`src/rtl/video_timing_gen.sv`:
```
// -----------------------------------------------------------------------------
// video_timing_gen
//   Pixel-clock video timing generator with an integrated colour expander.
//   Stage 0 decodes the raster counters into req/x/y/frame_start for the
//   framebuffer. Colour returns LATENCY clocks later and is widened to RGB888.
//   The sync and blank signals are delayed by LATENCY+1 clocks so that they
//   leave the block on the same edge as the colour of the same pixel.
//
// Ports
//   clk_pixel          pixel clock
//   reset              synchronous, active-high reset
//   test_en            (VTG_TEST_PATTERN_EN only) replace colour with 8 bars
//   req, x, y          pixel request and coordinate (stage 0)
//   frame_start        one-clock pulse at hcnt=0, vcnt=0 (stage 0)
//   in_r, in_g, in_b   IN_BITS-per-channel colour, LATENCY clocks after req
//   red, green, blue   expanded 8-bit colour
//   hsync, vsync       polarity-adjusted syncs, aligned with colour
//   blank              1 outside the active area, aligned with colour
//
// Optional feature macro: VTG_TEST_PATTERN_EN (vertical colour-bar generator)
// -----------------------------------------------------------------------------
module video_timing_gen #(
  parameter int H_ACTIVE = 640,
  parameter int H_FP     = 16,
  parameter int H_SYNC   = 96,
  parameter int H_BP     = 48,
  parameter int V_ACTIVE = 480,
  parameter int V_FP     = 10,
  parameter int V_SYNC   = 2,
  parameter int V_BP     = 33,
  parameter bit H_POL    = 1'b0,
  parameter bit V_POL    = 1'b0,
  parameter int IN_BITS  = 2,
  parameter int LATENCY  = 1
) (
  input  logic               clk_pixel,
  input  logic               reset,
`ifdef VTG_TEST_PATTERN_EN
  input  logic               test_en,
`endif
  output logic               req,
  output logic [11:0]        x,
  output logic [11:0]        y,
  output logic               frame_start,
  input  logic [IN_BITS-1:0] in_r,
  input  logic [IN_BITS-1:0] in_g,
  input  logic [IN_BITS-1:0] in_b,
  output logic [7:0]         red,
  output logic [7:0]         green,
  output logic [7:0]         blue,
  output logic               hsync,
  output logic               vsync,
  output logic               blank
);

  localparam int H_TOTAL = H_ACTIVE + H_FP + H_SYNC + H_BP;
  localparam int V_TOTAL = V_ACTIVE + V_FP + V_SYNC + V_BP;

  localparam logic [11:0] H_LAST = 12'(H_TOTAL - 1);
  localparam logic [11:0] V_LAST = 12'(V_TOTAL - 1);
  localparam logic [11:0] H_ACT  = 12'(H_ACTIVE);
  localparam logic [11:0] V_ACT  = 12'(V_ACTIVE);
  localparam logic [11:0] HS_BEG = 12'(H_ACTIVE + H_FP);
  localparam logic [11:0] HS_END = 12'(H_ACTIVE + H_FP + H_SYNC);
  localparam logic [11:0] VS_BEG = 12'(V_ACTIVE + V_FP);
  localparam logic [11:0] VS_END = 12'(V_ACTIVE + V_FP + V_SYNC);

  // Elaboration-time parameter guards.
  generate
    if (IN_BITS < 1 || IN_BITS > 8) begin : g_bad_in_bits
      $error("video_timing_gen: IN_BITS must be in 1..8");
    end
    if (LATENCY < 1 || LATENCY > 4) begin : g_bad_latency
      $error("video_timing_gen: LATENCY must be in 1..4");
    end
    if (H_TOTAL > 4095 || V_TOTAL > 4095) begin : g_bad_total
      $error("video_timing_gen: H_TOTAL and V_TOTAL must not exceed 4095");
    end
  endgenerate

  // Cyclic MSB-first replication; IN_BITS=8 degenerates to a pass-through.
  function automatic logic [7:0] expand(input logic [IN_BITS-1:0] c);
    logic [7:0] o;
    for (int i = 0; i < 8; i++) begin
      o[7-i] = c[IN_BITS-1-(i % IN_BITS)];
    end
    return o;
  endfunction

  logic [11:0] hcnt, vcnt;
  logic        active_c, hs_c, vs_c;
  logic        hs0, vs0;
  logic [LATENCY:0] act_sr, hs_sr, vs_sr;
  logic [7:0]  red_nxt, green_nxt, blue_nxt;

  // Raster counters.
  // NOTE: sequential state is always assigned with <= so every register
  // samples the pre-edge value of its sources, independent of block order.
  always_ff @(posedge clk_pixel) begin
    if (reset) begin
      hcnt <= '0;
      vcnt <= '0;
    end else if (hcnt == H_LAST) begin
      hcnt <= '0;
      vcnt <= (vcnt == V_LAST) ? '0 : vcnt + 12'd1;
    end else begin
      hcnt <= hcnt + 12'd1;
    end
  end

  assign active_c = (hcnt < H_ACT) && (vcnt < V_ACT);
  assign hs_c     = (hcnt >= HS_BEG) && (hcnt < HS_END);
  assign vs_c     = (vcnt >= VS_BEG) && (vcnt < VS_END);

  // Stage 0: framebuffer request. req doubles as the stage-0 active bit.
  always_ff @(posedge clk_pixel) begin
    if (reset) begin
      req         <= 1'b0;
      x           <= '0;
      y           <= '0;
      frame_start <= 1'b0;
      hs0         <= 1'b0;
      vs0         <= 1'b0;
    end else begin
      req         <= active_c;
      x           <= hcnt;
      y           <= vcnt;
      frame_start <= (hcnt == '0) && (vcnt == '0);
      hs0         <= hs_c;
      vs0         <= vs_c;
    end
  end

  // Alignment shift registers: bit k holds the stage-0 value from k+1 clocks
  // ago, so bit LATENCY-1 is the pixel whose colour is on in_* right now and
  // bit LATENCY is the pixel currently on the outputs.
  always_ff @(posedge clk_pixel) begin
    if (reset) begin
      act_sr <= '0;
      hs_sr  <= '0;
      vs_sr  <= '0;
    end else begin
      act_sr <= {act_sr[LATENCY-1:0], req};
      hs_sr  <= {hs_sr[LATENCY-1:0],  hs0};
      vs_sr  <= {vs_sr[LATENCY-1:0],  vs0};
    end
  end

`ifdef VTG_TEST_PATTERN_EN
  logic [2:0] bar0;
  logic [2:0] bar_sr [LATENCY];

  // NOTE: the bar-index pipeline has no reset; its contents are only used
  // when the matching active bit (which is reset) is set.
  always_ff @(posedge clk_pixel) begin
    bar0      <= 3'((int'(hcnt) * 8) / H_ACTIVE);
    bar_sr[0] <= bar0;
    for (int i = 1; i < LATENCY; i++) begin
      bar_sr[i] <= bar_sr[i-1];
    end
  end
`endif

  // Colour select: inactive pixels are forced to black so nothing sampled
  // during blanking can leak to the outputs.
  always_comb begin
    // NOTE: defaults first so every path assigns each output -- no latches.
    red_nxt   = '0;
    green_nxt = '0;
    blue_nxt  = '0;
    if (act_sr[LATENCY-1]) begin
      red_nxt   = expand(in_r);
      green_nxt = expand(in_g);
      blue_nxt  = expand(in_b);
`ifdef VTG_TEST_PATTERN_EN
      if (test_en) begin
        red_nxt   = {8{bar_sr[LATENCY-1][2]}};
        green_nxt = {8{bar_sr[LATENCY-1][1]}};
        blue_nxt  = {8{bar_sr[LATENCY-1][0]}};
      end
`endif
    end
  end

  always_ff @(posedge clk_pixel) begin
    if (reset) begin
      red   <= '0;
      green <= '0;
      blue  <= '0;
    end else begin
      red   <= red_nxt;
      green <= green_nxt;
      blue  <= blue_nxt;
    end
  end

  // Cleared stages read as "not in sync", giving the inactive level ~POL.
  assign hsync = ~(hs_sr[LATENCY] ^ H_POL);
  assign vsync = ~(vs_sr[LATENCY] ^ V_POL);
  assign blank = ~act_sr[LATENCY];

endmodule

```
`config.mk`:
```
export PLATFORM = asap7
export DESIGN_NAME = video_timing_gen
export DESIGN_NICKNAME = d
export VERILOG_FILES = /design/src/rtl/video_timing_gen.sv
export SDC_FILE = /design/constraint.sdc
export NUM_CORES = 1
export LEC_CHECK = 0
export BUFFER_PORTS_ARGS = -buffer_cell BUFx2_ASAP7_75t_R
export CAP_MARGIN = 20
export CORE_ASPECT_RATIO = 1.75
export CORE_MARGIN = 1
export CORE_UTILIZATION = 50
export CORNER = TC
export DETAILED_ROUTE_END_ITERATION = 16
export GPL_TIMING_DRIVEN = 0
export PLACE_DENSITY = 0.82
export REMOVE_ABC_BUFFERS = 1
export SETUP_SLACK_MARGIN = 10.0
export SLEW_MARGIN = 20
export SYNTH_ARGS = -nofsm -noshare
export SYNTH_HDL_FRONTEND = slang
export SYNTH_SLANG_ARGS = --single-unit
```
`constraint.sdc`:
```
# times in ps, capacitances in fF
create_clock -name clk_pixel -period 388 [get_ports clk_pixel]
set_clock_uncertainty 15 [all_clocks]
set_input_delay 77.6 -clock clk_pixel [delete_from_list [all_inputs] [get_ports clk_pixel]]
set_output_delay 77.6 -clock clk_pixel [all_outputs]
set_load 3 [all_outputs]
```
=== Word-level counts from Yosys, hierarchy flattened ===
Cells that the tools add are included.
W data, S select, Z words.

* Bitwise logic cells: 4
* Eq/ne operators: 2
* Add/subtract/negate cells: 2
* Muxes and demuxes: 1
* Reductions and logical operators: 8
* Magnitude comparators: 6

{| class="wikitable"
|+ Operators by type and width
! cell !! number
|-
| $add A12 B1 Y12 const B || 2
|-
| $eq A12 B10 Y1 const B || 2
|-
| $logic_not A12 Y1 || 2
|-
| $lt A12 B10 Y1 const B || 2
|-
| $lt A12 B9 Y1 const B || 2
|-
| $ge A12 B10 Y1 const B || 1
|-
| $ge A12 B9 Y1 const B || 1
|-
| $mux W12 || 1
|-
| $logic_and A1 B1 Y1 || 4
|-
| $not A1 Y1 || 4
|-
| $reduce_or A2 Y1 || 2
|}

* Output and inout bits: 53
* Bits of input ports: 8
* Flip-flop bits (word level): 82
* Logic and storage cells: 37

=== Logic depth before layout (Yosys ltp) ===
Gate-level depths: netlist of run 1.

* Depth in word-level cells: 2
* Mapped depth: 7
* Depth with buffers taken out: 4

=== Worst setup path before layout of run 1 ===
Ideal clock, no wire load.

* Kind: reg-to-reg
* Start: register hcnt[4]
* End: register vcnt[11]
* Setup time: 20.2 ps
* Clock period less this slack: 301.1 ps
* Arrival: 265.9 ps
* Buffers on the path: 2
* Cell stages (with the launch flop): 7
* Data required time: 352.8 ps
* Path slack: 86.9 ps
* Cells stage by stage: DFFHQNx1 > OR5x1 > BUFx6f > OR4x1 > BUFx6f > OAI21x1 > AND3x2

* Word-level cells in the longest chain between the ends: 1

{| class="wikitable"
|+ Ends and longest elaborated chain
! what !! line !! RTL
|-
| from (decl) || 90 || <nowiki>logic [11:0] hcnt, vcnt;</nowiki>
|-
| from (signal assigned) || 107 || <nowiki>hcnt <= hcnt + 12'd1;</nowiki>
|-
| $eq A12 B10 Y1 || 103 || <nowiki>end else if (hcnt == H_LAST) begin</nowiki>
|-
| to (signal assigned) || 105 || <nowiki>vcnt <= (vcnt == V_LAST) ? '0 : vcnt + 12'd1;</nowiki>
|-
| to (decl) || 90 ||
|}

No other way between the ends.
A chain may end at the register's enable or synchronous reset.

=== Final worst setup path of run 1 ===
* Start: register hcnt[4]
* End: register vcnt[9]

The elaborated chain is that of the path after synthesis.

==> summary.log, run 1 <==
[yosys] synth warn 1
[worst_hold_path] worst hold start in_g[0]
[yosys] Compound-Gate Fraction of Synth Area 7.01%
[yosys] largest area contributor in the netlist DFFHQNx1_ASAP7_75t_R
[final_layout] fill cell instance count of the final layout 410
[cts] clock root buffer master BUFx4_ASAP7_75t_R
[setup_path] critical setup path kind reg2reg
[global_routing] maximum number of pins on one net before global-route repair 34
[floorplan] std cell rows 41
[pwr] Lkg Pwr 37.7 nW
[timing] Tcrit/Tclk final 94.8%
[yosys] leading post-synthesis cells by cell area DFFHQNx1_ASAP7_75t_R, NOR2x1_ASAP7_75t_R, BUFx2_ASAP7_75t_R
[global_routing] number of global-route vias before repair 2,138
[timing] Max Clock Freq 2720 MHz
[yosys] Yosys top cell area share 51.3%
[yosys] most used flip-flop cell after synthesis DFFHQNx1_ASAP7_75t_R
[placed_design] Detail Placement HPWL 417 um
[final_layout] register area 18.7 um2
[cts] post-cts sizing count 0
[timing] number of failing hold endpoints at the final stage 0
[timing] Slew @ Worst Pin 181 ps
[cts] count of H-tree levels built during CTS 3
[global_routing] All-Layer GR Usage 6.45%
[setup_path] Worst Reg-to-Reg Cells 4
[floorplan] Die Wd 8.45 um
[worst_hold_path] number of cells on the worst hold path 2
[setup_path] Arr. time, crit path 410 ps
[setup_path] worst r2r src hcnt[4]
[floorplan] area of the core 70.5 um2
[cts] register clock-pin slew on the reported worst setup and hold paths 20 ps
[cts] Clock Tree Buf Depth 2
[floorplan] Initial Util 51.6%
[run_status] result of the run finished, final reports clean
[yosys] async set-or-reset flop fraction in the synthesized netlist 0%
[setup_path] reg-to-reg endpoint vcnt[9]
[global_routing] wire length of the first global-routing pass 904 um
[routing] number of vias in the routed layout 2,119
[timing] worst hold-check slack 20.3 ps
[routing] DRC marker count from the first detailed-route iteration 36
[routing] post-DR vias/cell 5.39
[yosys] adder and majority gate portion of the synthesized area 0%
[timing] min cycle time layout 368 ps
[floorplan] I/O pin cnt 61
[floorplan] DIE HEIGHT 13.3 um
[timing] setup slack of the critical path after layout 20.1 ps
[yosys] syn avg cell area 0.135 um2
[final_layout] number of nets in the layout 314
[cts] CTS tree built
[cts] hold buffer count at CTS 0
[timing] worst-case headroom to the max-slew limit 43.5%
[final_layout] layout overhead on the synthesized area 14.8%
[routing] DRT antenna net count 0
[timing] final slew viol count 0
[setup_path] startpoint type of the worst setup path flip-flop
[pwr] Pwr per Cell Area 8250 nW/um2
[yosys] xor and xnor area share after synthesis 1.76%
[run] MaxCap Viol Count 0
[pwr] Worst IR Drop VDD 2.20 mV
[setup_path] largest fanout on the critical path 15
[yosys] post-synthesis cell area 36.4 um2
[cts] clock latency at the later pin of the worst-skew pair 61 ps
[final_layout] multi-input combinational cell area 13.0 um2
[worst_hold_path] path category of the worst min-delay check in2reg
[timing] final count of negative-setup-slack endpoints 0
[setup_path] required time at the endpoint of the critical path 430 ps
[yosys] basic-gate share of the synthesized area counting and, or, nand and nor cells 27.1%
[routing] post-DR wirelength/cell 1.39 um
[placed_design] total of buffers placed on input and output ports 60
[routing] final routed DRC violation total 0
[yosys] cells after synthesis 270
[yosys] combinational family with the most area after synthesis simple AND/OR/NAND/NOR gates
[placed_design] pre-CTS setup slack -18.7 ps
[final_layout] fraction of layout instances using a drive strength above 1 34.7%
[setup_path] setup slack on the worst flop-to-flop path 20 ps
[timing] RSZ-0062 raised after global routing no
[worst_hold_path] destination of the worst hold path green[6]
[yosys] Seq cells post-synth 64
[final_layout] diodes inserted 0
[routing] Total Wirelength 548 um
[setup_path] type of destination of the critical path flip-flop
[cts] Sinks on Clock Net 64
[yosys] Unique masters post-synth 26
[floorplan] die area 112 um2
[routing] detailed-routing iteration count for the pre-antenna-repair pass 3
[yosys] sequential share of the synthesized area 51.3%
[global_routing] residual overflow from global routing 0
[cts] cts bufs inserted 9
[cts] post-CTS repair timing setup buffer count 0
[placed_design] Placer Congestion 0.493
[where the power goes]
group	switching [mW]	leakage (nW)	internal (mW)
logic	0.00977	21.9	0.00693
clock network	0.0660	1.77	0.0626
registers	0.00208	14.1	0.197
[layout by cell type, fill, tap and decap left out]
cell                   n
DFFHQNx1_ASAP7_75t_R  64
BUFx2_ASAP7_75t_R     62
INVx1_ASAP7_75t_R     40
NOR2x1_ASAP7_75t_R    32
AND3x1_ASAP7_75t_R    13
OAI21x1_ASAP7_75t_R   13
OR3x1_ASAP7_75t_R     12
AND2x2_ASAP7_75t_R    10
BUFx4_ASAP7_75t_R      9
OR2x2_ASAP7_75t_R      6
NAND2x1_ASAP7_75t_R    6
OA211x2_ASAP7_75t_R    6
OR5x1_ASAP7_75t_R      5
AND4x1_ASAP7_75t_R     5
OR4x1_ASAP7_75t_R      4
XOR2x2_ASAP7_75t_R     4
AND5x1_ASAP7_75t_R     4
AND3x2_ASAP7_75t_R     3
BUFx4f_ASAP7_75t_R     3
OR4x2_ASAP7_75t_R      2
INVx3_ASAP7_75t_R      2
NAND3x1_ASAP7_75t_R    1
AND4x2_ASAP7_75t_R     1
AOI21x1_ASAP7_75t_R    1
NOR3x1_ASAP7_75t_R     1
AO21x1_ASAP7_75t_R     1
AO22x1_ASAP7_75t_R     1
[worst max-delay path by stage]
| stage | start | end | slack [ps] |
|---|---|---|---|
| 2_1_floorplan | hcnt[4] | vcnt[3] | 55 |
| 6_report | hcnt[4] | vcnt[9] | 20 |
| 4_1_cts | hcnt[4] | vcnt[9] | 19 |
| 5_1_grt | hcnt[4] | vcnt[2] | 10 |
| 3_3_place_gp | reset | req | -16 |
| 3_5_place_dp | reset | req | -19 |
[synth_stat cells (2+ instances only)]
cell type	number
AND2x2_ASAP7_75t_R	10
AND3x1_ASAP7_75t_R	13
AND3x2_ASAP7_75t_R	3
AND4x1_ASAP7_75t_R	5
AND5x1_ASAP7_75t_R	4
BUFx2_ASAP7_75t_R	28
BUFx3_ASAP7_75t_R	2
BUFx6f_ASAP7_75t_R	5
DFFHQNx1_ASAP7_75t_R	64
INVx1_ASAP7_75t_R	40
NAND2x1_ASAP7_75t_R	6
NOR2x1_ASAP7_75t_R	32
OA211x2_ASAP7_75t_R	6
OAI21x1_ASAP7_75t_R	13
OR2x2_ASAP7_75t_R	6
OR3x1_ASAP7_75t_R	12
OR4x1_ASAP7_75t_R	4
OR4x2_ASAP7_75t_R	2
OR5x1_ASAP7_75t_R	5
XOR2x2_ASAP7_75t_R	4
[layer usage]
metal,wire length (um),GRT usage [%],vias to the layer above
M1,-,-,920
M2,175,10.6,1071
M3,292,14.1,96
M4,57,3.66,32
M5,22,3.06,0
M6,0,0,0
M7,0,0,-
[worst max-delay path, stage by stage (launching register included)]
cell	delay [ps]
DFFHQNx1_ASAP7_75t_R	74
OR5x1_ASAP7_75t_R	85
OR4x1_ASAP7_75t_R	97
AND2x2_ASAP7_75t_R	54
OA211x2_ASAP7_75t_R	35
[stage by stage]
step | instances | utilization (%) | setup TNS, ps | instance area [um2] | power (mW)
final | 393 | 59.2 | 0 | 41.8 | 0.345
after global routing | 393 | 59.2 | 0 | 41.8 | 0.354
after CTS | 393 | 59.2 | 0 | 41.8 | 0.346
after detailed placement | 377 | 57.0 | -47.6 | 40.2 | 0.224
after global placement | 377 | 57.0 | -33.5 | 40.2 | 0.224
after floorplan | 235 | - | 0 | 33.5 | 0.216
[sequential cells by signal (all words and copies together) (netlist names)]
signal / cells
y: 12
blue: 2
red: 2
vs_sr: 2
hcnt: 12
vs0: 1
green: 2
hs_sr: 2
req: 1
act_sr: 2
hs0: 1
frame_start: 1
vcnt: 12
x: 12
[cell families after synthesis]
logic type / after synthesis
AO/OA/AOI/OAI: 22
AND/OR/NAND/NOR: 105
flip-flops: 64
buffers and inverters: 75
XOR/XNOR: 4
[final cells by class]
cell class | instances | area share, %
repair buffers | 60 | 10.5
well taps | 82 | 5.72
flip-flops and latches | 64 | 44.7
clock inverters | 2 | 0.349
inverters | 40 | 4.19
multi-input cells | 131 | 31.2
clock buffers | 14 | 3.38
(Power assumes the default switching activity.)
==> run 2, diff against run 1 <==
==> constraint.sdc (replaced) <==
# times in ps, capacitances in fF
create_clock -name clk_pixel -period 370 [get_ports clk_pixel]
set_clock_uncertainty 15 [all_clocks]
set_input_delay 55.5 -clock clk_pixel [delete_from_list [all_inputs] [get_ports clk_pixel]]
set_output_delay 55.5 -clock clk_pixel [all_outputs]
set_load 3 [all_outputs]
==> run 2 against run 1 <==
Total power increased by 5.2%; via count is 1.6% higher; count of clock-buffer cells in the layout unchanged; sequential power grew 5%; cell count grew 1.5%; first-iteration DRC count decreased by 14%; combinational power is 12% higher; critical path depth unchanged; fmax rose by 5.6%; largest power group unchanged; critical path type unchanged; worst setup slack better by 1.6 ps; largest cell class unchanged.
==> summary.log, run 2 (same netlist as run 1, synthesis figures left out) <==
[floorplan] std cell rows 41
[final_layout] layout overhead on the synthesized area 16.0%
[pwr] Lkg Pwr 38.2 nW
[setup_path] largest fanout on the critical path 15
[cts] register clock-pin slew on the reported worst setup and hold paths 20 ps
[pwr] Design Power 0.362 mW
[setup_path] kind of cell with the highest combined delay on the critical path simple AND/OR/NAND/NOR gates
[global_routing] maximum number of pins on one net before global-route repair 34
[setup_path] startpoint type of the worst setup path flip-flop
[pwr] Worst IR Drop VDD 2.31 mV
[timing] Max Clock Freq 2870 MHz
[timing] Slew @ Worst Pin 182 ps
[final_layout] diodes inserted 0
[global_routing] residual overflow from global routing 0
[global_routing] number of global-route vias before repair 2,170
[floorplan] Die Wd 8.45 um
[routing] DRC marker count from the first detailed-route iteration 31
[final_layout] most common library cell in the layout ignoring fill and taps BUFx2_ASAP7_75t_R
[run_status] result of the run finished, final reports clean
[setup_path] type of destination of the critical path flip-flop
[routing] wire length on M3 299 um
[floorplan] area of the core 70.5 um2
[routing] post-DR vias/cell 5.40
[cts] Sinks on Clock Net 64
[worst_hold_path] path category of the worst min-delay check in2reg
[final_layout] fill cell instance count of the final layout 402
[setup_path] critical setup path kind reg2reg
[cts] Clock Tree Buf Depth 2
[routing] wire length on M2 182 um
[final_layout] number of nets in the layout 320
[global_routing] All-Layer GR Usage 6.59%
[floorplan] I/O pin cnt 61
[routing] number of vias in the routed layout 2,153
[floorplan] Initial Util 51.6%
[setup_path] required time at the endpoint of the critical path 412 ps
[timing] final count of negative-setup-slack endpoints 0
[routing] post-DR wirelength/cell 1.40 um
[final_layout] fraction of layout instances using a drive strength above 1 36.3%
[final_layout] most used cells in the layout excluding fill and tap cells BUFx2_ASAP7_75t_R, DFFHQNx1_ASAP7_75t_R, INVx1_ASAP7_75t_R
[cts] clock latency at the later pin of the worst-skew pair 61 ps
[timing] final slew viol count 0
[setup_path] maximum cell stage delay along the critical path 85 ps
[setup_path] Arr. time, crit path 390 ps
[routing] DRT antenna net count 0
[routing] final routed DRC violation total 0
[placed_design] total of buffers placed on input and output ports 60
[timing] number of failing hold endpoints at the final stage 0
[floorplan] die area 112 um2
[pwr] Pwr per Cell Area 8580 nW/um2
[global_routing] wire length of the first global-routing pass 925 um
[cts] cts bufs inserted 9
[cts] count of H-tree levels built during CTS 3
[routing] detailed-routing iteration count for the pre-antenna-repair pass 4
[placed_design] Detail Placement HPWL 417 um
[cts] CTS tree built
[placed_design] Placer Congestion 0.493
[cts] clock root buffer master BUFx4_ASAP7_75t_R
[timing] worst-case headroom to the max-slew limit 43.0%
[timing] Tcrit/Tclk final 94.1%
[timing] min cycle time layout 348 ps
[timing] RSZ-0062 raised after global routing no
[setup_path] highest-delay cell along the critical path OR4x2_ASAP7_75t_R
[setup_path] Cell Chain, Critical Path OR5x1, OR4x2, AND2x2, OA211x2
[routing] wire length on M4 53 um
[routing] Total Wirelength 559 um
[floorplan] DIE HEIGHT 13.3 um
[timing] worst hold-check slack 15.2 ps
[setup_path] combined buffer and inverter count along the critical path 0
[run] MaxCap Viol Count 0
[run 2: changes by cell type in the layout (fill, tap and decap cells not counted)]
cell / before / now
BUFx2_ASAP7_75t_R: 62 / 68
OR4x1_ASAP7_75t_R: 4 / 3
OR4x2_ASAP7_75t_R: 2 / 3
[run 2: repair_timing]
action / in CTS / in global routing
setup endpoints to repair: 4 / 0
setup buffers: 0 / 0
endpoints found under the hold margin: 6 / 0
resized for setup: 1 / 0
hold buffers: 6 / 0
[run 2: metrics by stage]
step	std cells	instance area [um2]	setup TNS (ps)	setup slack [ps]	util, %
finish	399	42.2	0	21.8	59.9
floorplan	235	33.5	0	36.7	-
detailed placement	377	40.2	-25.4	-14.6	57.0
global route	399	42.2	0	13.5	59.9
CTS	399	42.2	0	21.1	59.9
global placement	377	40.2	-13.1	-11.7	57.0
[run 2: where the power goes]
group / switching (mW) / internal, mW
clock network: 0.0691 / 0.0656
logic: 0.0106 / 0.00807
registers: 0.00218 / 0.207
total: 0.0819 / 0.280
[run 2: worst paths after layout]
kind	start	end	slack, ps	cells after the start
worst max-delay path	hcnt[4]	vcnt[9]	22	4
worst min-delay path	in_g[1]	green[5]	15	3
worst max register to register	hcnt[4]	vcnt[9]	22	4
worst min register to register	vs0	vs_sr[0]	31	1
[run 2: worst reg2reg max path: stages, from the launching register on]
cell	delay, ps
DFFHQNx1_ASAP7_75t_R	74
OR5x1_ASAP7_75t_R	85
OR4x2_ASAP7_75t_R	87
AND2x2_ASAP7_75t_R	47
OA211x2_ASAP7_75t_R	36
[run 2: per-layer routing]
metal / up-vias / share of wire (%) / global-route usage, %
M5: 0 / 4.3 / 3.17
M2: 1103 / 33 / 10.9
M6: 0 / 0 / 0
M3: 87 / 53 / 14.5
M7: - / 0 / 0
M1: 932 / - / -
M4: 31 / 9.5 / 3.54
[run 2: final cells by class]
class	count	area (um2)	share of cell area (%)
repair buffers	66	4.81	11.4
multi-input cells	131	13.1	30.9
clock buffers	14	1.41	3.35
flip-flops and latches	64	18.7	44.2
well taps	82	2.39	5.66
inverters	40	1.75	4.14
clock inverters	2	0.146	0.345
==> run 3, diff against run 2 <==
--- a/config.mk
+++ b/config.mk
@@ -13,7 +13,7 @@
 export CORNER = TC
 export DETAILED_ROUTE_END_ITERATION = 16
 export GPL_TIMING_DRIVEN = 0
-export PLACE_DENSITY = 0.82
+export PLACE_DENSITY = 0.75
 export REMOVE_ABC_BUFFERS = 1
 export SETUP_SLACK_MARGIN = 10.0
 export SLEW_MARGIN = 20
==> run 3 against run 2 <==
Critical path depth stayed put; clock power hardly changed; hold slack better by 1.2 ps; global-route usage hardly changed; largest cell class unchanged; die area stayed put; combinational power hardly changed.
==> summary.log, run 3 (same netlist as run 1, synthesis figures left out) <==
[timing] setup slack of the critical path after layout 20.8 ps
[setup_path] worst r2r src hcnt[4]
[setup_path] Worst Reg-to-Reg Cells 4
[cts] Clock Tree Buf Depth 2
[final_layout] number of nets in the layout 320
[timing] final slew viol count 0
[cts] cts bufs inserted 9
[pwr] Lkg Pwr 38.1 nW
[pwr] fraction of power spent switching nets 21.2%
[setup_path] largest fanout on the critical path 15
[placed_design] Placer Congestion 0.492
[final_layout] fraction of layout instances using a drive strength above 1 36.1%
[setup_path] startpoint type of the worst setup path flip-flop
[final_layout] diodes inserted 0
[routing] DRT antenna net count 0
[global_routing] wire length of the first global-routing pass 925 um
[placed_design] Detail Placement HPWL 405 um
[final_layout] fill cell instance count of the final layout 377
[pwr] logic gate share of total power 5.2%
[routing] detailed-routing iteration count for the pre-antenna-repair pass 3
[worst_hold_path] path category of the worst min-delay check in2reg
[cts] CTS tree built
[floorplan] Die Wd 8.45 um
[global_routing] maximum number of pins on one net before global-route repair 34
[placed_design] cell area reported after detailed placement 40.2 um2
[pwr] Worst IR Drop VDD 2.50 mV
[pwr] part of the total power dissipated in sequential elements 58.2%
[routing] post-DR vias/cell 5.50
[global_routing] number of global-route vias before repair 2,199
[floorplan] area of the core 70.5 um2
[cts] Sinks on Clock Net 64
[pwr] Pwr per Cell Area 8530 nW/um2
[final_layout] most used cells in the layout excluding fill and tap cells BUFx2_ASAP7_75t_R, DFFHQNx1_ASAP7_75t_R, INVx1_ASAP7_75t_R
[worst_hold_path] number of cells on the worst hold path 3
[timing] min cycle time layout 349 ps
[routing] number of vias in the routed layout 2,189
[setup_path] reg-to-reg endpoint vcnt[3]
[floorplan] I/O pin cnt 61
[routing] Total Wirelength 550 um
[pwr] Cell Int Power 0.283 mW
[setup_path] Arr. time, crit path 389 ps
[setup_path] setup slack on the worst flop-to-flop path 21 ps
[timing] number of failing hold endpoints at the final stage 0
[timing] worst hold-check slack 16.4 ps
[routing] final routed DRC violation total 0
[final_layout] layout overhead on the synthesized area 15.8%
[run] MaxCap Viol Count 0
[timing] RSZ-0062 raised after global routing no
[floorplan] std cell rows 41
[floorplan] Initial Util 51.6%
[timing] Slew @ Worst Pin 197 ps
[pwr] power share of the clock group 36.6%
[timing] Max Clock Freq 2860 MHz
[setup_path] type of destination of the critical path flip-flop
[cts] register clock-pin slew on the reported worst setup and hold paths 19 ps
[final_layout] Layout Utilization 59.8%
[global_routing] All-Layer GR Usage 6.59%
[placed_design] total of buffers placed on input and output ports 60
[worst_hold_path] destination of the worst hold path red[5]
[routing] DRC marker count from the first detailed-route iteration 29
[global_routing] residual overflow from global routing 0
[cts] clock latency at the later pin of the worst-skew pair 61 ps
[floorplan] die area 112 um2
[timing] Tcrit/Tclk final 94.4%
[setup_path] required time at the endpoint of the critical path 410 ps
[routing] wire length on M4 63 um
[worst_hold_path] worst hold start in_r[1]
[run_status] result of the run finished, final reports clean
[pwr] Psw 0.0764 mW
[cts] clock root buffer master BUFx4_ASAP7_75t_R
[cts] count of H-tree levels built during CTS 3
[final_layout] most common library cell in the layout ignoring fill and taps BUFx2_ASAP7_75t_R
[placed_design] pre-CTS setup slack -10.4 ps
[timing] worst-case headroom to the max-slew limit 38.4%
[setup_path] critical setup path kind reg2reg
[timing] final count of negative-setup-slack endpoints 0
[routing] wire length on M2 174 um
[routing] wire length on M3 289 um
[floorplan] DIE HEIGHT 13.3 um
[routing] post-DR wirelength/cell 1.38 um
[final_layout] design area 42.2 um2
run 3: worst max-delay path by stage:
| stage | endpoint | depth (start not counted) | from | slack, ps |
|---|---|---|---|---|
| after global routing | vcnt[3] | 4 | hcnt[4] | 14 |
| after floorplan | vcnt[3] | 4 | hcnt[4] | 37 |
| after global placement | req | 4 | reset | -6 |
| after detailed placement | req | 4 | reset | -10 |
| after CTS | vcnt[3] | 4 | hcnt[4] | 22 |
| final | vcnt[3] | 4 | hcnt[4] | 21 |
run 3: critical path, cell delays in order (launching register included):
cell and delay (ps):
DFFHQNx1_ASAP7_75t_R 73, OR5x1_ASAP7_75t_R 85, OR4x2_ASAP7_75t_R 85, AND2x2_ASAP7_75t_R 46
OA211x2_ASAP7_75t_R 36
run 3: metrics by stage:
step	cells	setup TNS, ps	power, mW
global placement	377	-5.54	0.235
finish	398	0	0.359
CTS	398	0	0.363
global route	398	0	0.371
floorplan	235	0	0.227
detailed placement	377	-12.0	0.235
run 3: cell type report:
| class | instances | area (um2) | share of cell area (%) |
|---|---|---|---|
| Sequential cell | 64 | 18.7 | 44.3 |
| Multi-Input combinational cell | 131 | 13.1 | 31.0 |
| Timing Repair Buffer | 66 | 4.81 | 11.4 |
| Tap cell | 82 | 2.39 | 5.67 |
| Inverter | 40 | 1.75 | 4.15 |
| Clock buffer | 15 | 1.49 | 3.53 |
run 3: power groups by stage:
stage | clock, mW | sequential (mW) | combinational (mW)
after floorplan | 0 | 0.217 | 0.00959
after global placement | 0 | 0.217 | 0.0176
after detailed placement | 0 | 0.217 | 0.0178
after CTS | 0.134 | 0.209 | 0.0190
after global routing | 0.142 | 0.209 | 0.0198
final | 0.132 | 0.209 | 0.0187
run 3: repair_timing:
| item | 4_1_cts | 5_1_grt |
|---|---|---|
| setup endpoints to repair | 4 | 0 |
| endpoints found under the hold margin | 6 | 0 |
| hold buffers | 6 | 0 |
| setup buffers | 0 | 0 |
| resized for setup | 1 | 0 |
run 3: per-layer routing:
metal	share of wire (%)	global-route usage, %
M2	32	10.9
M3	53	14.3
M4	11	3.73
M5	4.2	3.28
M6	0	0
M7	0	0
